Note: the PDK is modified. The flow below ran on ASAP7 with modified .lib files, in which the cells' delays, pin capacitances and power were randomly rescaled. The results are therefore not those of the original ASAP7. The other PDK files (.lef, .gds, wire RC) are unchanged.

File: src/rtl/board_io_frontend.sv
// Board I/O front end: synchronises and debounces switches/buttons, emits press pulses,
// and scans a multiplexed 7-segment display with per-slot anode dead time.
module board_io_frontend #(
    parameter int NUM_SW          = 8,
    parameter int NUM_BTN         = 4,
    parameter int NUM_DIGITS      = 4,
    parameter int SYNC_STAGES     = 2,
    parameter int DEBOUNCE_CYCLES = 50000,
    parameter int REFRESH_CYCLES  = 50000,
    parameter int DEAD_CYCLES     = 16
) (
    input  logic                    system1000,
    input  logic                    system1000_rst,
    input  logic [NUM_SW-1:0]       sw_in,
    input  logic [NUM_BTN-1:0]      btn_in,
    output logic [NUM_SW-1:0]       sw,
    output logic [NUM_BTN-1:0]      btn,
    output logic [NUM_BTN-1:0]      btn_press,
    input  logic [8*NUM_DIGITS-1:0] disp_data,
    input  logic [NUM_DIGITS-1:0]   disp_blank,
    output logic [NUM_DIGITS-1:0]   an,
    output logic [7:0]              seg
);

    localparam int NB = NUM_SW + NUM_BTN;
    localparam int CW = $clog2(DEBOUNCE_CYCLES + 1);
    localparam int RW = (REFRESH_CYCLES > 1) ? $clog2(REFRESH_CYCLES) : 1;
    localparam int IW = (NUM_DIGITS > 1) ? $clog2(NUM_DIGITS) : 1;

    localparam logic [CW-1:0] DB_LAST  = CW'(DEBOUNCE_CYCLES - 1);
    localparam logic [RW-1:0] CNT_LAST = RW'(REFRESH_CYCLES - 1);
    localparam logic [RW-1:0] DEAD_END = RW'(DEAD_CYCLES);
    localparam logic [IW-1:0] IDX_LAST = IW'(NUM_DIGITS - 1);

    logic [NB-1:0] sync_q [SYNC_STAGES];
    logic [NB-1:0] synced;
    logic [NB-1:0] db_state;
    logic [CW-1:0] db_cnt [NB];
    logic [NUM_BTN-1:0] btn_prev;

    logic [RW-1:0]         slot_cnt;
    logic [IW-1:0]         idx;
    logic [NUM_DIGITS-1:0] an_d;
    logic [7:0]            seg_d;

    // Switches and buttons share one synchroniser/debounce array: {btn, sw}.
    always_ff @(posedge system1000) begin
        if (system1000_rst) begin
            for (int unsigned i = 0; i < SYNC_STAGES; i++) begin
                sync_q[i] <= '0;
            end
        end else begin
            sync_q[0] <= {btn_in, sw_in};
            for (int unsigned i = 1; i < SYNC_STAGES; i++) begin
                sync_q[i] <= sync_q[i-1];
            end
        end
    end

    assign synced = sync_q[SYNC_STAGES-1];

    always_ff @(posedge system1000) begin
        if (system1000_rst) begin
            db_state <= '0;
            for (int unsigned i = 0; i < NB; i++) begin
                db_cnt[i] <= '0;
            end
        end else begin
            for (int unsigned i = 0; i < NB; i++) begin
                if (synced[i] == db_state[i]) begin
                    db_cnt[i] <= '0;
                end else if (db_cnt[i] == DB_LAST) begin
                    db_state[i] <= synced[i];
                    db_cnt[i]   <= '0;
                end else begin
                    db_cnt[i] <= db_cnt[i] + CW'(1);
                end
            end
        end
    end

    assign sw  = db_state[NUM_SW-1:0];
    assign btn = db_state[NB-1:NUM_SW];

    always_ff @(posedge system1000) begin
        if (system1000_rst) begin
            btn_prev <= '0;
        end else begin
            btn_prev <= btn;
        end
    end

    assign btn_press = btn & ~btn_prev;

    always_ff @(posedge system1000) begin
        if (system1000_rst) begin
            slot_cnt <= '0;
            idx      <= '0;
        end else if (slot_cnt == CNT_LAST) begin
            slot_cnt <= '0;
            idx      <= (idx == IDX_LAST) ? '0 : idx + IW'(1);
        end else begin
            slot_cnt <= slot_cnt + RW'(1);
        end
    end

    // Data and blanking are sampled live every cycle, not latched per slot.
    always_comb begin
        an_d  = '1;
        seg_d = '1;
        if (!(slot_cnt < DEAD_END) && !disp_blank[idx]) begin
            an_d[idx] = 1'b0;
            seg_d     = ~disp_data[8*idx +: 8];
        end
    end

    always_ff @(posedge system1000) begin
        if (system1000_rst) begin
            an  <= '1;
            seg <= '1;
        end else begin
            an  <= an_d;
            seg <= seg_d;
        end
    end

endmodule

File: config.mk
export PLATFORM = asap7
export DESIGN_NAME = board_io_frontend
export DESIGN_NICKNAME = d
export VERILOG_FILES = /design/src/rtl/board_io_frontend.sv
export SDC_FILE = /design/constraint.sdc
export NUM_CORES = 1
export LEC_CHECK = 0
export ABC_AREA = 1
export BC_NLDM_LIB_FILES = /design/modified/asap7sc7p5t_AO_RVT_FF_nldm_211120.lib /design/modified/asap7sc7p5t_INVBUF_RVT_FF_nldm_220122.lib /design/modified/asap7sc7p5t_OA_RVT_FF_nldm_211120.lib /design/modified/asap7sc7p5t_SIMPLE_RVT_FF_nldm_211120.lib /design/modified/asap7sc7p5t_SEQ_RVT_FF_nldm_220123.lib
export BUFFER_PORTS_ARGS = -buffer_cell BUFx2_ASAP7_75t_R
export CORE_UTILIZATION = 45
export CORNER = BC
export DETAILED_ROUTE_END_ITERATION = 7
export GPL_TIMING_DRIVEN = 0
export REMOVE_ABC_BUFFERS = 1
export SLEW_MARGIN = 15
export SYNTH_ARGS = -nofsm -noshare
export SYNTH_HDL_FRONTEND = slang
export SYNTH_SLANG_ARGS = --single-unit
File: constraint.sdc
# times in ps, capacitances in fF
create_clock -name system1000 -period 457 [get_ports system1000]
set_input_delay 45.7 -clock system1000 [delete_from_list [all_inputs] [get_ports system1000]]
set_output_delay 45.7 -clock system1000 [all_outputs]
set_load 2 [all_outputs]
File: asap7_excerpts/config.mk
# Excerpt of asap7/config.mk
# A value set with ?= is a default, which the design's own settings replace.
export DONT_USE_CELLS          = *x1p*_ASAP7* *xp*_ASAP7*
export DONT_USE_CELLS          += SDF* ICG*
export PLACE_DENSITY ?= 0.60
export MIN_ROUTING_LAYER       ?= M2
export MIN_CLK_ROUTING_LAYER   ?= M4
export MAX_ROUTING_LAYER       ?= M7
File: asap7_excerpts/tech.lef
# Excerpt of asap7/lef/asap7_tech_1x_201209.lef
LAYER M1
  TYPE ROUTING ;
  DIRECTION VERTICAL ;
  PITCH 0.036 ;
  WIDTH 0.018 ;
END M1
LAYER M2
  TYPE ROUTING ;
  DIRECTION HORIZONTAL ;
  WIDTH 0.018 ;
  PITCH 0.045 0.036 ;
END M2
LAYER M3
  TYPE ROUTING ;
  DIRECTION VERTICAL ;
  PITCH 0.036 ;
  WIDTH 0.018 ;
END M3
LAYER M4
  TYPE ROUTING ;
  DIRECTION HORIZONTAL ;
  PITCH 0.048 ;
  WIDTH 0.024 ;
END M4
LAYER M5
  TYPE ROUTING ;
  DIRECTION VERTICAL ;
  PITCH 0.048 ;
  WIDTH 0.024 ;
END M5
LAYER M6
  TYPE ROUTING ;
  DIRECTION HORIZONTAL ;
  PITCH 0.064 ;
  WIDTH 0.032 ;
END M6
LAYER M7
  TYPE ROUTING ;
  DIRECTION VERTICAL ;
  PITCH 0.064 ;
  WIDTH 0.032 ;
  TYPE ROUTING ;
  DIRECTION VERTICAL ;
END M7
# Excerpt of asap7/lef/asap7sc7p5t_28_R_1x_220121a.lef
SITE asap7sc7p5t
  CLASS CORE ;
  SIZE 0.054 BY 0.270 ;
END asap7sc7p5t
File: asap7_excerpts/setRC.tcl
# Excerpt of asap7/setRC.tcl
# kohm/um and fF/um, for estimates until the routed wires are extracted.
set_layer_rc -layer M2 -resistance 4.62311E-02 -capacitance 1.84542E-01
set_layer_rc -layer M3 -resistance 3.63251E-02 -capacitance 1.53955E-01
set_layer_rc -layer M4 -resistance 2.03083E-02 -capacitance 1.89434E-01
set_layer_rc -layer M5 -resistance 1.93005E-02 -capacitance 1.71593E-01
set_layer_rc -layer M6 -resistance 1.18619E-02 -capacitance 1.76146E-01
set_layer_rc -layer M7 -resistance 1.25311E-02 -capacitance 1.47030E-01
set_wire_rc -signal -resistance 3.23151E-02 -capacitance 1.73323E-01
set_wire_rc -clock -resistance 5.13971E-02 -capacitance 1.44549E-01
File: asap7_excerpts/modified/cells.lib
/* modified .lib: these are not the original PDK's values */
/* Excerpt of the modified library that the flow read. It holds, for a selection of cell families,
   the type with the most instances after synthesis (run 1). Some cells of the worst setup path
   after synthesis (run 1) are included. Some of that path's arcs have their delay table, with only
   the index points near the path's slews and loads. Further tables are examples, with their first
   few index points only. All files have the units and conditions of the first. Other cells,
   attributes and tables are omitted. */
/* /design/modified/asap7sc7p5t_AO_RVT_FF_nldm_211120.lib (modified) */
library (asap7sc7p5t_AO_RVT_FF_nldm_211120) {
  delay_model : table_lookup;
  capacitive_load_unit (1,ff);
  leakage_power_unit : "1pW";
  time_unit : "1ps";
  voltage_unit : "1V";
  input_threshold_pct_fall : 50;
  input_threshold_pct_rise : 50;
  nom_voltage : 0.77;
  output_threshold_pct_fall : 50;
  output_threshold_pct_rise : 50;
  slew_lower_threshold_pct_fall : 10;
  slew_lower_threshold_pct_rise : 10;
  slew_upper_threshold_pct_fall : 90;
  slew_upper_threshold_pct_rise : 90;
  lu_table_template (delay_template_7x7_x1) {
    variable_1 : input_net_transition;
    variable_2 : total_output_net_capacitance;
  }
  cell (AO21x1_ASAP7_75t_R) {
    area : 0.08748;
    leakage_power () {
      value : 45.9285;
    }
    pin (Y) {
      direction : output;
      function : "(A1 * A2) + (B)";
    }
    pin (A1) {
      direction : input;
      capacitance : 0.861811;
      rise_capacitance : 0.861811;
      fall_capacitance : 0.85012;
    }
    pin (A2) {
      direction : input;
      capacitance : 0.8815;
      rise_capacitance : 0.8815;
      fall_capacitance : 0.881261;
    }
    pin (B) {
      direction : input;
      capacitance : 0.881904;
      rise_capacitance : 0.871277;
      fall_capacitance : 0.881904;
    }
  }
  cell (AOI21x1_ASAP7_75t_R) {
    area : 0.11664;
    pin (Y) {
      direction : output;
      function : "(!A1 * !B) + (!A2 * !B)";
      timing () {
        related_pin : "A2";
        timing_sense : negative_unate;
        timing_type : combinational;
        cell_rise (delay_template_7x7_x1) {
          index_1 ("20, 40");
          index_2 ("2.88, 5.76, 11.52");
          values ( \
            "22.4623, 32.3516, 51.9561", \
            "27.4439, 38.4895, 58.416" \
          );
        }
      }
    }
    pin (A1) {
      direction : input;
      capacitance : 1.72331;
      rise_capacitance : 1.70036;
      fall_capacitance : 1.72331;
    }
    pin (A2) {
      direction : input;
      capacitance : 1.51478;
      rise_capacitance : 1.51349;
      fall_capacitance : 1.51478;
    }
    pin (B) {
      direction : input;
      capacitance : 1.72585;
      rise_capacitance : 1.72585;
      fall_capacitance : 1.72239;
    }
  }
}
/* /design/modified/asap7sc7p5t_INVBUF_RVT_FF_nldm_220122.lib (modified) */
library (asap7sc7p5t_INVBUF_RVT_FF_nldm_211120) {
  lu_table_template (delay_template_7x7_x1) {
    variable_1 : input_net_transition;
    variable_2 : total_output_net_capacitance;
  }
  cell (BUFx2_ASAP7_75t_R) {
    area : 0.0729;
    leakage_power () {
      value : 95.6765;
    }
    pin (Y) {
      direction : output;
      function : "A";
    }
    pin (A) {
      direction : input;
      capacitance : 0.68091;
      rise_capacitance : 0.68091;
      fall_capacitance : 0.680513;
    }
  }
  cell (BUFx3_ASAP7_75t_R) {
    area : 0.08748;
    pin (Y) {
      direction : output;
      function : "A";
      timing () {
        related_pin : "A";
        timing_sense : positive_unate;
        timing_type : combinational;
        cell_fall (delay_template_7x7_x1) {
          index_1 ("5, 10");
          index_2 ("2.88, 5.76, 11.52, 23.04");
          values ( \
            "24.6764, 29.5388, 38.1266, 54.373", \
            "27.5674, 32.4176, 41.0089, 57.2798" \
          );
        }
      }
    }
    pin (A) {
      direction : input;
      capacitance : 0.818345;
      rise_capacitance : 0.818172;
      fall_capacitance : 0.818345;
    }
  }
  cell (INVx1_ASAP7_75t_R) {
    area : 0.04374;
    leakage_power () {
      value : 21.8529;
    }
    pin (Y) {
      direction : output;
      function : "!A";
      timing () {
        related_pin : "A";
        timing_sense : negative_unate;
        timing_type : combinational;
        cell_rise (delay_template_7x7_x1) {
          index_1 ("20, 40, 80");
          index_2 ("1.44, 2.88, 5.76");
          values ( \
            "21.9537, 30.5412, 44.988", \
            "29.2338, 40.7373, 58.1563", \
            "39.5014, 54.8359, 78.2863" \
          );
        }
      }
    }
    pin (A) {
      direction : input;
      capacitance : 0.827296;
      rise_capacitance : 0.82725;
      fall_capacitance : 0.827296;
    }
  }
}
/* /design/modified/asap7sc7p5t_OA_RVT_FF_nldm_211120.lib (modified) */
library (asap7sc7p5t_OA_RVT_FF_nldm_211120) {
  lu_table_template (delay_template_7x7_x1) {
    variable_1 : input_net_transition;
    variable_2 : total_output_net_capacitance;
  }
  cell (OA21x2_ASAP7_75t_R) {
    area : 0.10206;
    leakage_power () {
      value : 78.1394;
    }
    pin (Y) {
      direction : output;
      function : "(A1 * B) + (A2 * B)";
      timing () {
        related_pin : "A1";
        timing_sense : positive_unate;
        timing_type : combinational;
        cell_rise (delay_template_7x7_x1) {
          index_1 ("5, 10");
          index_2 ("1.44, 2.88, 5.76");
          values ( \
            "19.2517, 22.3666, 27.7022", \
            "21.0506, 24.1662, 29.4976" \
          );
        }
      }
    }
    pin (A1) {
      direction : input;
      capacitance : 0.803864;
      rise_capacitance : 0.793156;
      fall_capacitance : 0.803864;
    }
    pin (A2) {
      direction : input;
      capacitance : 0.843037;
      rise_capacitance : 0.843037;
      fall_capacitance : 0.842947;
    }
    pin (B) {
      direction : input;
      capacitance : 0.827217;
      rise_capacitance : 0.827217;
      fall_capacitance : 0.818028;
    }
  }
}
/* /design/modified/asap7sc7p5t_SIMPLE_RVT_FF_nldm_211120.lib (modified) */
library (asap7sc7p5t_SIMPLE_RVT_FF_nldm_250407) {
  lu_table_template (delay_template_7x7) {
    variable_1 : input_net_transition;
    variable_2 : total_output_net_capacitance;
  }
  power_lut_template (power_template_7x7) {
    variable_1 : input_transition_time;
    variable_2 : total_output_net_capacitance;
  }
  cell (AND2x2_ASAP7_75t_R) {
    area : 0.08748;
    pin (Y) {
      direction : output;
      function : "(A * B)";
      timing () {
        related_pin : "A";
        timing_sense : positive_unate;
        timing_type : combinational;
        cell_fall (delay_template_7x7) {
          index_1 ("20, 40");
          index_2 ("1.44, 2.88");
          values ( \
            "27.742, 30.9023", \
            "35.1142, 38.414" \
          );
        }
      }
    }
    pin (A) {
      direction : input;
      capacitance : 0.531595;
      rise_capacitance : 0.531595;
      fall_capacitance : 0.520982;
    }
    pin (B) {
      direction : input;
      capacitance : 0.54239;
      rise_capacitance : 0.541571;
      fall_capacitance : 0.54239;
    }
  }
  cell (AND3x1_ASAP7_75t_R) {
    area : 0.08748;
    cell_leakage_power : 47.0721;
    leakage_power () {
      value : 47.0721;
    }
    pin (Y) {
      direction : output;
      function : "(A * B * C)";
      timing () {
        related_pin : "A";
        timing_sense : positive_unate;
        timing_type : combinational;
        cell_fall (delay_template_7x7) {
          index_1 ("5, 10");
          index_2 ("0.72, 1.44");
          values ( \
            "14.37, 17.0534", \
            "16.6148, 19.2972" \
          );
        }
      }
      internal_power () {
        related_pin : "C";
        rise_power (power_template_7x7) {
          index_1 ("5, 10, 20");
          index_2 ("0.72, 1.44, 2.88");
          values ( \
            "0.412822, 0.424033, 0.437562", \
            "0.40065, 0.411739, 0.42531", \
            "0.389356, 0.396611, 0.408699" \
          );
        }
      }
    }
    pin (A) {
      direction : input;
      capacitance : 0.614123;
      rise_capacitance : 0.613277;
      fall_capacitance : 0.614123;
    }
    pin (B) {
      direction : input;
      capacitance : 0.5757;
      rise_capacitance : 0.5757;
      fall_capacitance : 0.565199;
    }
    pin (C) {
      direction : input;
      capacitance : 0.606692;
      rise_capacitance : 0.606692;
      fall_capacitance : 0.595469;
    }
  }
  cell (NAND2x1_ASAP7_75t_R) {
    area : 0.08748;
    cell_leakage_power : 53.3066;
    leakage_power () {
      value : 53.3066;
    }
    pin (Y) {
      direction : output;
      function : "(!A) + (!B)";
      timing () {
        related_pin : "A";
        timing_sense : negative_unate;
        timing_type : combinational;
        cell_rise (delay_template_7x7) {
          index_1 ("5, 10, 20");
          index_2 ("0.72, 1.44, 2.88");
          values ( \
            "14.0364, 17.6605, 24.7052", \
            "17.0031, 20.6488, 27.7415", \
            "22.2527, 26.5905, 33.9628" \
          );
        }
      }
    }
    pin (A) {
      direction : input;
      capacitance : 1.28399;
      rise_capacitance : 1.28399;
      fall_capacitance : 1.24392;
    }
    pin (B) {
      direction : input;
      capacitance : 1.28585;
      rise_capacitance : 1.28394;
      fall_capacitance : 1.28585;
    }
  }
  cell (NOR2x1_ASAP7_75t_R) {
    area : 0.08748;
    cell_leakage_power : 32.5698;
    leakage_power () {
      value : 32.5698;
    }
    pin (Y) {
      direction : output;
      function : "(!A * !B)";
      timing () {
        related_pin : "B";
        timing_sense : negative_unate;
        timing_type : combinational;
        cell_fall (delay_template_7x7) {
          index_1 ("40, 80");
          index_2 ("0.72, 1.44");
          values ( \
            "19.231, 25.1142", \
            "24.5084, 32.2488" \
          );
        }
      }
      internal_power () {
        related_pin : "B";
        rise_power (power_template_7x7) {
          index_1 ("5, 10");
          index_2 ("0.72, 1.44, 2.88");
          values ( \
            "0.454566, 0.465071, 0.47352", \
            "0.442886, 0.451598, 0.463079" \
          );
        }
      }
    }
    pin (A) {
      direction : input;
      capacitance : 1.28554;
      rise_capacitance : 1.24225;
      fall_capacitance : 1.28554;
    }
    pin (B) {
      direction : input;
      capacitance : 1.30294;
      rise_capacitance : 1.30294;
      fall_capacitance : 1.30063;
    }
  }
  cell (OR2x2_ASAP7_75t_R) {
    area : 0.08748;
    cell_leakage_power : 85.4392;
    leakage_power () {
      value : 85.4392;
    }
    pin (Y) {
      direction : output;
      function : "(A) + (B)";
      timing () {
        related_pin : "A";
        timing_sense : positive_unate;
        timing_type : combinational;
        cell_rise (delay_template_7x7) {
          index_1 ("5, 10, 20");
          index_2 ("1.44, 2.88");
          values ( \
            "19.7115, 22.9618", \
            "21.8653, 25.1072", \
            "25.9245, 29.1663" \
          );
        }
      }
    }
    pin (A) {
      direction : input;
      capacitance : 0.815249;
      rise_capacitance : 0.797346;
      fall_capacitance : 0.815249;
    }
    pin (B) {
      direction : input;
      capacitance : 0.8123;
      rise_capacitance : 0.8123;
      fall_capacitance : 0.811489;
    }
  }
  cell (XOR2x2_ASAP7_75t_R) {
    area : 0.16038;
    cell_leakage_power : 104.095;
    leakage_power () {
      value : 104.095;
    }
    pin (Y) {
      direction : output;
      function : "(A * !B) + (!A * B)";
      timing () {
        related_pin : "A";
        timing_sense : non_unate;
        timing_type : combinational;
        cell_rise (delay_template_7x7) {
          index_1 ("5, 10, 20");
          index_2 ("1.44, 2.88, 5.76");
          values ( \
            "34.7369, 38.6246, 45.2426", \
            "36.9435, 40.8373, 47.454", \
            "40.781, 44.6781, 51.2989" \
          );
        }
      }
    }
    pin (A) {
      direction : input;
      capacitance : 0.955993;
      rise_capacitance : 0.88197;
      fall_capacitance : 0.955993;
    }
    pin (B) {
      direction : input;
      capacitance : 1.03847;
      rise_capacitance : 1.03847;
      fall_capacitance : 1.03219;
    }
  }
}
/* /design/modified/asap7sc7p5t_SEQ_RVT_FF_nldm_220123.lib (modified) */
library (asap7sc7p5t_SEQ_RVT_FF_nldm_220123) {
  lu_table_template (delay_template_7x7) {
    variable_1 : input_net_transition;
    variable_2 : total_output_net_capacitance;
  }
  power_lut_template (passive_power_template_7x1) {
    variable_1 : input_transition_time;
  }
  cell (DFFHQNx1_ASAP7_75t_R) {
    area : 0.2916;
    leakage_power () {
      value : 129.6;
    }
    pin (QN) {
      direction : output;
      function : "IQN";
      timing () {
        related_pin : "CLK";
        timing_sense : non_unate;
        timing_type : rising_edge;
        cell_fall (delay_template_7x7) {
          index_1 ("5, 10, 20");
          index_2 ("0.72, 1.44, 2.88");
          values ( \
            "55.4201, 61.5571, 71.4927", \
            "58.0431, 64.1854, 74.1234", \
            "62.7129, 68.8569, 78.7844" \
          );
        }
      }
    }
    pin (CLK) {
      direction : input;
      capacitance : 0.579431;
      rise_capacitance : 0.574368;
      fall_capacitance : 0.579431;
      internal_power () {
        when : "(!D * !QN)";
        fall_power (passive_power_template_7x1) {
          index_1 ("5, 10, 20");
          values ( \
            "0.795632, 0.78921, 0.783494" \
          );
        }
      }
    }
    pin (D) {
      direction : input;
      capacitance : 0.689698;
      rise_capacitance : 0.689698;
      fall_capacitance : 0.687374;
    }
    ff (IQN,IQNN) {
      clocked_on : "CLK";
      next_state : "!D";
    }
  }
}
The following results are with the modified .lib, not the original.
## Use of the excerpt's cells after synthesis (run 1)

Instances and area:

| cell | number | area of all instances (um2) |
|---|---|---|
| DFFHQNx1 | 262 | 76.399 |
| AND3x1 | 230 | 20.120 |
| INVx1 | 195 | 8.529 |
| AND2x2 | 155 | 13.559 |
| NOR2x1 | 142 | 12.422 |
| NAND2x1 | 99 | 8.661 |
| AO21x1 | 80 | 6.998 |
| AOI21x1 | 58 | 6.765 |
| OA21x2 | 45 | 4.593 |
| XOR2x2 | 25 | 4.010 |
| BUFx2 | 16 | 1.166 |
| OR2x2 | 12 | 1.050 |
| BUFx3 | 8 | 0.700 |
| other types (20) | 157 | 19.362 |
| all cells | 1484 | 184.335 |

## Cell delays on the worst setup path before layout (run 1)

OpenSTA, ideal clock, no wires.

| launch | value |
|---|---|
| kind | register to register |
| clock arrival at the launching flip-flop | 0.0 ps |

Arcs:

| cell | pins | edge in and out | input slew (ps) | load capacitance (fF) | cell delay (ps) |
|---|---|---|---|---|---|
| DFFHQNx1 | CLK -> QN | rise -> fall | 0.0 | 2.73 | 67.8 |
| INVx1 | A -> Y | fall -> rise | 41.3 | 3.39 | 44.3 |
| NOR2x1 | B -> Y | rise -> fall | 56.0 | 0.52 | 19.5 |
| AND2x2 | A -> Y | fall -> fall | 30.8 | 0.61 | 29.9 |
| AND3x1 | A -> Y | fall -> fall | 8.6 | 0.82 | 16.4 |
| BUFx3 | A -> Y | fall -> fall | 9.6 | 5.77 | 32.2 |
| AOI21x1 | A2 -> Y | fall -> rise | 22.9 | 3.88 | 26.7 |
| BUFx3 | A -> Y | rise -> rise | 40.3 | 6.67 | 44.7 |
| AND3x1 | A -> Y | rise -> rise | 30.7 | 0.69 | 30.2 |

| end of the path | value |
|---|---|
| arrival time | 311.6 ps |
| data required time | 432.1 ps |
| slack | 120.5 ps |

The following results are with the modified .lib, not the original.
==> reports/qor.txt, run 1 <==
Initial Util = 0.457
Drt total wl = 2950 um
Stages on worst setup path = 8
Total grt overflow = 0
Most frequent cells in the layout = 262 x DFFHQNx1, 230 x AND3x1, 220 x BUFx2
Drt drc = 0
Worst vdd ir = 0.00311 V
R2r endpoint = an[3]
Cts hold-fix bufs = 135
CP dominant cell by count = BUFx2
Crit path DAT = 589 ps
Status = finished clean
Worst slew margin relative to its limit = 0.622
Detailed Route Iter0 Violations = 218
Worst reg-to-reg setup slack = 25 ps
Clock Tree Buf Depth = 3
Final Critical Period = 432 ps
Compound-Gate Fraction of Synth Area = 0.138
Crit path max-delay family = buffers and inverters
Reg2reg path depth = 8
CTS Buf Count = 29
Simple-gate area share of the yosys netlist = 0.351
Gp weighted congestion = 0.538
Total power = 1630 uW
Core footprint = 404 sq um
Reg2reg start = idx[0]
Biggest area consumer among synthesized cells = DFFHQNx1
Max-cap violations = 0
Critical Path Sink = an[3]
CTS root buffer = BUFx4
Vias = 12,100
Post-synthesis register bit count = 262
Share of post-route cells with drive strength above 1 = 0.306
Worst path cell trace = INVx2 -> NOR2x2 -> AOI22x1 -> BUFx2 -> OAI21x1 -> BUFx2 -> OR3x1 -> BUFx2
1st-pass router iterations = 2
Final setup viols = 0
Adder-cell share of the synthesized area = 0
Synth top area cells = DFFHQNx1 41%, AND3x1 11%, AND2x2 7.4%, NOR2x1 6.7%, NAND2x1 4.7%
Commonest non-fill, non-tap cell in the layout = DFFHQNx1
Top-area cell type share of the netlist area = 0.414
Total global-route track usage = 0.0716
CP Launch Point = idx[0]
Startpoint types = flop
Largest family of logic cells by synthesized area = simple AND/OR/NAND/NOR gates
First-pass GRT wire length = 5020 um
Post-DP HPWL = 2010 um
Syn-to-layout area delta = 12.8%
Pwr/cell area = 7830 nW/um^2
CP max stage delay = 103 ps
Library cells used by synthesis = 33
Net count, final = 1,748
WP data required = 614 ps
Sequential-to-total area share from yosys stat = 0.414
Buffers and inverters on the worst path = 4
Chip height = 22.2 um
Maximum clock rate = 2320 MHz
Final ANT Viol Nets = 0
H-tree depth = 1
Sum of negative setup slack = 0 ps
FP Rows = 74
Port Buf Inserts = 77
Fill count = 2,186
Mapped Cells = 1,484
DIE AREA = 495 sq um
Drt wl/cell = 1.59 um
# IOs = 78
WS Path Type = flop to flop
Yosys warning count = 1
Slowest CP cell = DFFHQNx1
Post_cts resized = 0
Fin. Hold Viols = 0
CTS tree = built
Register area = 76.4 sq um
Slew @ Worst Pin = 121 ps
Post-CTS Setup Bufs = 0
LEAKAGE = 0.104 uW
Drt via density = 6.50
Clock Skew = 12.0 ps
Clock latency at the later pin of the worst-skew pair = 154 ps
RSZ-0062 raised after global routing = false
Clock Sinks = 262
Average cell area after synthesis = 0.124 sq um
Footprint of the multi-input gates = 96.2 sq um
Die width = 22.2 um
Clock transition at path regs = 25 ps
Max FO, Critical Path = 10
Critical Path Sink Type = flop
# diodes = 0
Worst hold path type = primary input to flop
Max Slew Vio Count = 0
Period utilisation layout = 0.944
Fin Hold WS = 11.7 ps
Post-synthesis xor/xnor area fraction = 0.0322
Mapped Area = 184 sq um
Pin count of the biggest net entering global routing = 36
Vias in the first global route = 11,700
registers in the layout, summed over array words and instances, names as in the netlist:
signal / flops
sync_q: 24
seg: 8
idx: 2
db_cnt: 192
db_state: 12
slot_cnt: 16
an: 4
btn_prev: 4
cell type report:
cell class                      count  area share
Multi-Input combinational cell    993       0.462
Clock inverter                      8     0.00238
Timing Repair Buffer              214      0.0763
Sequential cell                   262       0.367
Inverter                          198      0.0423
Clock buffer                       40      0.0287
Tap cell                          148      0.0207
worst min-delay path by stage:
stage	cells past startpoint	end	from
after floorplan	1	btn_prev[0]	system1000_rst
after global placement	1	sync_q[0][17]	sync_q[0][5]
after detailed placement	1	sync_q[0][13]	sync_q[0][1]
after CTS	6	seg[1]	disp_blank[2]
after global routing	6	seg[1]	disp_blank[2]
final	6	seg[1]	disp_blank[2]
synthesized netlist by cell type:
cell / n
OA21x2: 45
AO221x1: 1
BUFx4f: 1
XOR2x2: 25
BUFx12f: 1
AOI22x1: 6
AND3x4: 4
AND4x1: 48
INVx2: 2
AO21x1: 80
NAND3x1: 5
OR2x2: 12
INVx1: 195
AND2x2: 155
INVx8: 1
AOI21x1: 58
DFFHQNx1: 262
BUFx6f: 5
AND3x1: 230
BUFx3: 8
AO21x2: 2
OR3x1: 12
AO31x2: 3
XNOR2x2: 12
BUFx2: 16
NOR3x1: 4
NOR2x1: 142
OAI21x1: 38
AO22x1: 6
NAND2x1: 99
NOR2x2: 2
AND5x1: 1
OR4x1: 3
power breakdown:
group	internal (uW)	total [uW]	switching [uW]
clock network	289	622	333
logic	32.0	62.2	30.1
registers	940	945	5.26
worst reg2reg max path, stage by stage (launching register included):
cell	delay, ps
DFFHQNx1	103
INVx2	42
NOR2x2	59
AOI22x1	36
BUFx2	39
OAI21x1	36
BUFx2	59
OR3x1	34
BUFx2	27
per-layer routing:
layer,routed length [um],vias up,GRT usage,part of all wire
M4,155,106,0.0184,0.052
M7,0,-,0,0
M3,1420,328,0.148,0.48
M1,-,5282,-,-
M2,1270,6385,0.164,0.43
M5,104,0,0.0168,0.035
M6,0,0,0,0
through the flow:
| stage | std cells | util | area (sq um) | setup WS, ps |
|---|---|---|---|---|
| after CTS | 1863 | 0.515 | 208 | 29.6 |
| after global routing | 1863 | 0.515 | 208 | 9.46 |
| after floorplan | 1453 | - | 181 | 127 |
| final | 1863 | 0.515 | 208 | 25.5 |
| after detailed placement | 1680 | 0.475 | 192 | 19.5 |
| after global placement | 1678 | 0.474 | 191 | -67.0 |
kinds of logic after synthesis:
group / Yosys count
XOR/XNOR: 37
AND/OR/NAND/NOR: 717
AO/OA/AOI/OAI: 239
flip-flops: 262
buffers and inverters: 229
Note: power is estimated with default switching activity, not from simulation.
==> inputs of run 2 (changes only) <==
Settings changed: CORE_MARGIN set to 3, MAX_ROUTING_LAYER set to M5.
The following results are with the modified .lib, not the original.
==> reports/qor.txt, run 2 (same netlist as run 1, synthesis figures left out) <==
Status = finished clean (unchanged)
Slew @ Worst Pin = 131 ps (was 121 ps)
R2r endpoint = an[2] (was an[3])
Total global-route track usage = 0.0680 (was 0.0716)
Initial Util = 0.457 (unchanged)
DIE AREA = 688 sq um (was 495 sq um)
Max Slew Vio Count = 0 (unchanged)
# IOs = 78 (unchanged)
Biggest regs = db_cnt: 192 flops, sync_q: 24 flops, slot_cnt: 16 flops (unchanged)
Final Critical Period = 434 ps (was 432 ps)
Pwr/cell area = 8070 nW/um^2 (was 7830 nW/um^2)
Post_cts resized = 0 (unchanged)
Utilization after layout = 0.517 (was 0.515)
Share of post-route cells with drive strength above 1 = 0.306 (about the same)
Most frequent cells in the layout = 262 x DFFHQNx1, 230 x AND3x1, 219 x BUFx2 (was 262 x DFFHQNx1, 230 x AND3x1, 220 x BUFx2)
Pin count of the biggest net entering global routing = 36 (unchanged)
Hold worst-path end = seg[1] (unchanged)
First-pass GRT wire length = 5120 um (was 5020 um)
Max-cap violations = 0 (unchanged)
CTS Buf Count = 30 (was 29)
Final setup viols = 0 (unchanged)
Clock transition at path regs = 24 ps (was 25 ps)
H-tree depth = 1 (unchanged)
Post-CTS Setup Bufs = 0 (unchanged)
Reg2reg path depth = 8 (unchanged)
Hold_sp = disp_blank[2] (unchanged)
Syn-to-layout area delta = 13.1% (was 12.8%)
CTS tree = built (unchanged)
Clock latency at the later pin of the worst-skew pair = 155 ps (was 154 ps)
Gp weighted congestion = 0.570 (was 0.538)
Post-DP HPWL = 2140 um (was 2010 um)
WP data required = 611 ps (was 614 ps)
Maximum clock rate = 2300 MHz (was 2320 MHz)
1st-pass router iterations = 2 (unchanged)
Inst Count DP = 1,680 (unchanged)
Chip height = 26.2 um (was 22.2 um)
Final ANT Viol Nets = 0 (unchanged)
Period utilisation layout = 0.950 (was 0.944)
Fin. Hold Viols = 0 (unchanged)
FP Rows = 74 (unchanged)
Max reg flops = 192 (unchanged)
Clock Skew = 12.3 ps (was 12.0 ps)
Startpoint types = flop (unchanged)
Final instance area = 208 sq um (about the same)
Drt via density = 6.49 (was 6.50)
Worst slew margin relative to its limit = 0.590 (was 0.622)
Vias = 12,100 (about the same)
Reg2reg start = idx[0] (unchanged)
Drt drc = 0 (unchanged)
Worst vdd ir = 0.00316 V (was 0.00311 V)
Most flops, register = db_cnt (unchanged)
# diodes = 0 (unchanged)
Clock Sinks = 262 (unchanged)
Drt wl/cell = 1.65 um (was 1.59 um)
LEAKAGE = 0.104 uW (about the same)
Core footprint = 404 sq um (unchanged)
Worst reg-to-reg setup slack = 23 ps (was 25 ps)
Net count, final = 1,743 (was 1,748)
Vias in the first global route = 11,500 (was 11,700)
Worst hold path type = primary input to flop (unchanged)
Fin cells = 1,862 (was 1,863)
Total grt overflow = 0 (unchanged)
Detailed Route Iter0 Violations = 229 (was 218)
Crit path DAT = 588 ps (was 589 ps)
CTS root buffer = BUFx4 (unchanged)
Drt total wl = 3070 um (was 2950 um)
WHS Path Cells = 6 (unchanged)
Critical Path Sink Type = flop (unchanged)
Commonest non-fill, non-tap cell in the layout = DFFHQNx1 (unchanged)
Die width = 26.2 um (was 22.2 um)
Clock Tree Buf Depth = 3 (unchanged)
Max FO, Critical Path = 10 (unchanged)
Port Buf Inserts = 77 (unchanged)
RSZ-0062 raised after global routing = false (unchanged)
WS Path Type = flop to flop (unchanged)
Placed Area = 192 sq um (about the same)
run 2: how the worst max path moves through the flow:
stage                        start            end
floorplan            db_cnt[2][32]  db_cnt[2][44]
global placement    system1000_rst  db_cnt[2][60]
detailed placement  system1000_rst  db_cnt[2][60]
CTS                         idx[0]          an[2]
global route                idx[0]          an[2]
finish                      idx[0]          an[2]
run 2: metrics by stage:
| step | setup TNS (ps) | power, uW | worst slack, ps | hold WS, ps |
|---|---|---|---|---|
| global route | 0 | 1730 | 7.08 | 5.76 |
| global placement | -7459 | 1030 | -76.2 | 63.6 |
| floorplan | 0 | 1010 | 127 | 38.3 |
| CTS | 0 | 1700 | 19.9 | 3.90 |
| detailed placement | 0 | 1030 | 44.8 | 63.6 |
| finish | 0 | 1680 | 22.8 | 12.9 |
run 2: critical path: stages (launching register included):
cell and delay, ps:
DFFHQNx1 103, INVx2 41, NOR2x2 58, AOI22x1 32, BUFx2 38, OAI21x1 36, BUFx2 61, OR3x1 34
BUFx2 27
run 2: final cells by class:
cell class                      instances  area [sq um]
Clock buffer                           50          7.20
Clock inverter                          3         0.190
Fill cell                            2158           195
Inverter                              198          8.79
Multi-Input combinational cell        993          96.2
Sequential cell                       262          76.4
Tap cell                              148          4.32
Timing Repair Buffer                  208          15.4
run 2: metal layers:
metal / share of wire / routed length, um / GRT usage / vias to the layer above
M6: 0 / 0 / - / 0
M5: 0.034 / 103 / 0.0116 / 0
M4: 0.078 / 240 / 0.0228 / 89
M1: - / - / - / 5276
M7: 0 / 0 / - / -
M2: 0.43 / 1320 / 0.118 / 6404
M3: 0.46 / 1400 / 0.102 / 308
run 2: repair_timing:
item                                   CTS  global route
hold buffers                           129             0
endpoints found under the hold margin   42             0
setup endpoints to repair                0             0
run 2: where the power goes:
group	internal [uW]	total, uW	leakage (uW)	switching, uW
Combinational	32.0	62.1	0.0607	30.0
Sequential	940	945	0.0367	5.33
Clock	340	674	0.00664	334
Total	1310	1680	0.104	370
==> inputs of run 3 (changes only) <==
Settings changed: REMOVE_ABC_BUFFERS 1 to not set.
The following results are with the modified .lib, not the original.
==> reports/qor.txt, run 3 (same netlist as run 1, synthesis figures left out) <==
Status = finished clean (unchanged)
Drt via density = 6.45 (was 6.49)
Net count, final = 1,769 (was 1,743)
Total grt overflow = 0 (unchanged)
CTS Buf Count = 29 (was 30)
Core footprint = 404 sq um (unchanged)
Port Buf Inserts = 76 (was 77)
Clock transition at path regs = 24 ps (about the same)
Fin. Hold Viols = 0 (unchanged)
Vias = 12,100 (about the same)
Worst reg-to-reg setup slack = 80 ps (was 23 ps)
Sum of negative setup slack = 0 ps (unchanged)
Worst slew margin relative to its limit = 0.662 (was 0.590)
Pwr/cell area = 7800 nW/um^2 (was 8070 nW/um^2)
# IOs = 78 (unchanged)
R2r endpoint = seg[5] (was an[2])
RSZ-0062 raised after global routing = false (unchanged)
Most flops, register = db_cnt (unchanged)
1st-pass router iterations = 3 (was 2)
Post-CTS Setup Bufs = 0 (unchanged)
LEAKAGE = 0.106 uW (was 0.104 uW)
WP data required = 411 ps (was 611 ps)
Maximum clock rate = 2460 MHz (was 2300 MHz)
Slew @ Worst Pin = 108 ps (was 131 ps)
Critical Path Sink = btn_press[3] (was an[2])
Startpoint types = flop (unchanged)
Drt wl/cell = 1.69 um (was 1.65 um)
Post-DP HPWL = 2320 um (was 2140 um)
Max-cap violations = 0 (unchanged)
# diodes = 0 (unchanged)
Period utilisation layout = 0.890 (was 0.950)
WS Path Type = flop to primary output (was flop to flop)
Clock Sinks = 262 (unchanged)
DIE AREA = 688 sq um (unchanged)
Final setup viols = 0 (unchanged)
Reg2reg path depth = 9 (was 8)
Most frequent cells in the layout = 262 x DFFHQNx1, 233 x BUFx2, 230 x AND3x1 (was 262 x DFFHQNx1, 230 x AND3x1, 219 x BUFx2)
Max Slew Vio Count = 0 (unchanged)
Initial Util = 0.457 (unchanged)
Crit path DAT = 361 ps (was 588 ps)
Max reg flops = 192 (unchanged)
Total global-route track usage = 0.0706 (was 0.0680)
Clock Skew = 12.0 ps (was 12.3 ps)
Vias in the first global route = 11,700 (was 11,500)
Pin count of the biggest net entering global routing = 15 (was 36)
H-tree depth = 1 (unchanged)
Drt total wl = 3190 um (was 3070 um)
First-pass GRT wire length = 5240 um (was 5120 um)
Max FO, Critical Path = 4 (was 10)
CTS tree = built (unchanged)
FP Rows = 74 (unchanged)
Die width = 26.2 um (unchanged)
Fin Hold WS = 10.0 ps (was 12.9 ps)
Final Critical Period = 407 ps (was 434 ps)
Clock Tree Buf Depth = 3 (unchanged)
Synth Net Count = 1,534
CTS root buffer = BUFx4 (unchanged)
CP Launch Point = db_state[11] (was idx[0])
Commonest non-fill, non-tap cell in the layout = DFFHQNx1 (unchanged)
Biggest regs = db_cnt: 192 flops, sync_q: 24 flops, slot_cnt: 16 flops (unchanged)
Gp weighted congestion = 0.578 (was 0.570)
Final ANT Viol Nets = 0 (unchanged)
Reg2reg start = idx[0] (unchanged)
Critical Path Sink Type = primary output (was flop)
Worst hold path type = primary input to flop (unchanged)
Worst vdd ir = 0.00229 V (was 0.00316 V)
Syn-to-layout area delta = 14.0% (was 13.1%)
Post_cts resized = 0 (unchanged)
Detailed Route Iter0 Violations = 242 (was 229)
Chip height = 26.2 um (unchanged)
Drt drc = 0 (unchanged)
Share of post-route cells with drive strength above 1 = 0.315 (was 0.306)
Clock latency at the later pin of the worst-skew pair = 154 ps (was 155 ps)
run 3: area by class of cell:
type / instances / area (sq um)
Fill cell: 2127 / 193
Multi-Input combinational cell: 993 / 96.2
Sequential cell: 262 / 76.4
Timing Repair Buffer: 204 / 14.9
Inverter: 198 / 8.79
Clock buffer: 46 / 6.50
Tap cell: 148 / 4.32
Buffer: 31 / 2.97
Clock inverter: 2 / 0.131
run 3: worst max-delay path: stages (launching register included):
cell and delay [ps]:
DFFHQNx1 93, INVx1 46, AND2x2 39, BUFx2 29
run 3: metrics by stage:
| stage | instances | power, uW | setup slack (ps) | utilization | instance area [sq um] |
|---|---|---|---|---|---|
| 2_1_floorplan | 1484 | 1020 | 120 | - | 184 |
| 3_3_place_gp | 1708 | 1030 | 97.2 | 0.481 | 194 |
| 3_5_place_dp | 1708 | 1030 | 98.0 | 0.481 | 194 |
| 4_1_cts | 1884 | 1660 | 38.9 | 0.521 | 210 |
| 5_1_grt | 1884 | 1690 | 25.4 | 0.521 | 210 |
| 6_report | 1884 | 1640 | 50.1 | 0.521 | 210 |
run 3: worst min-delay path by stage:
stage                        from             to  cells after the start
finish              disp_data[17]         seg[1]                      6
global route        disp_data[17]         seg[1]                      6
CTS                 disp_data[17]         seg[1]                      6
global placement     sync_q[0][5]  sync_q[0][17]                      1
detailed placement   sync_q[0][1]  sync_q[0][13]                      1
floorplan                sw_in[0]   sync_q[0][0]                      1
run 3: power breakdown:
| part | internal, uW | switching (uW) | leakage, uW | total (uW) |
|---|---|---|---|---|
| sequential | 940 | 5.37 | 0.0367 | 945 |
| combinational | 33.4 | 31.3 | 0.0638 | 64.8 |
| clock | 305 | 325 | 0.00595 | 630 |
| total | 1280 | 361 | 0.106 | 1640 |
run 3: per-layer routing:
layer  GRT usage  up-vias  routed length, um
M2         0.121     6384               1340
M4        0.0144      138                154
M7             -        -                  0
M3         0.111      297               1540
M1             -     5324                  -
M6             -        0                  0
M5        0.0166        0                156
run 3: timing repair:
| item | 4_1_cts | 5_1_grt |
|---|---|---|
| setup endpoints to repair | 0 | 0 |
| hold buffers | 128 | 0 |
| endpoints found under the hold margin | 110 | 0 |
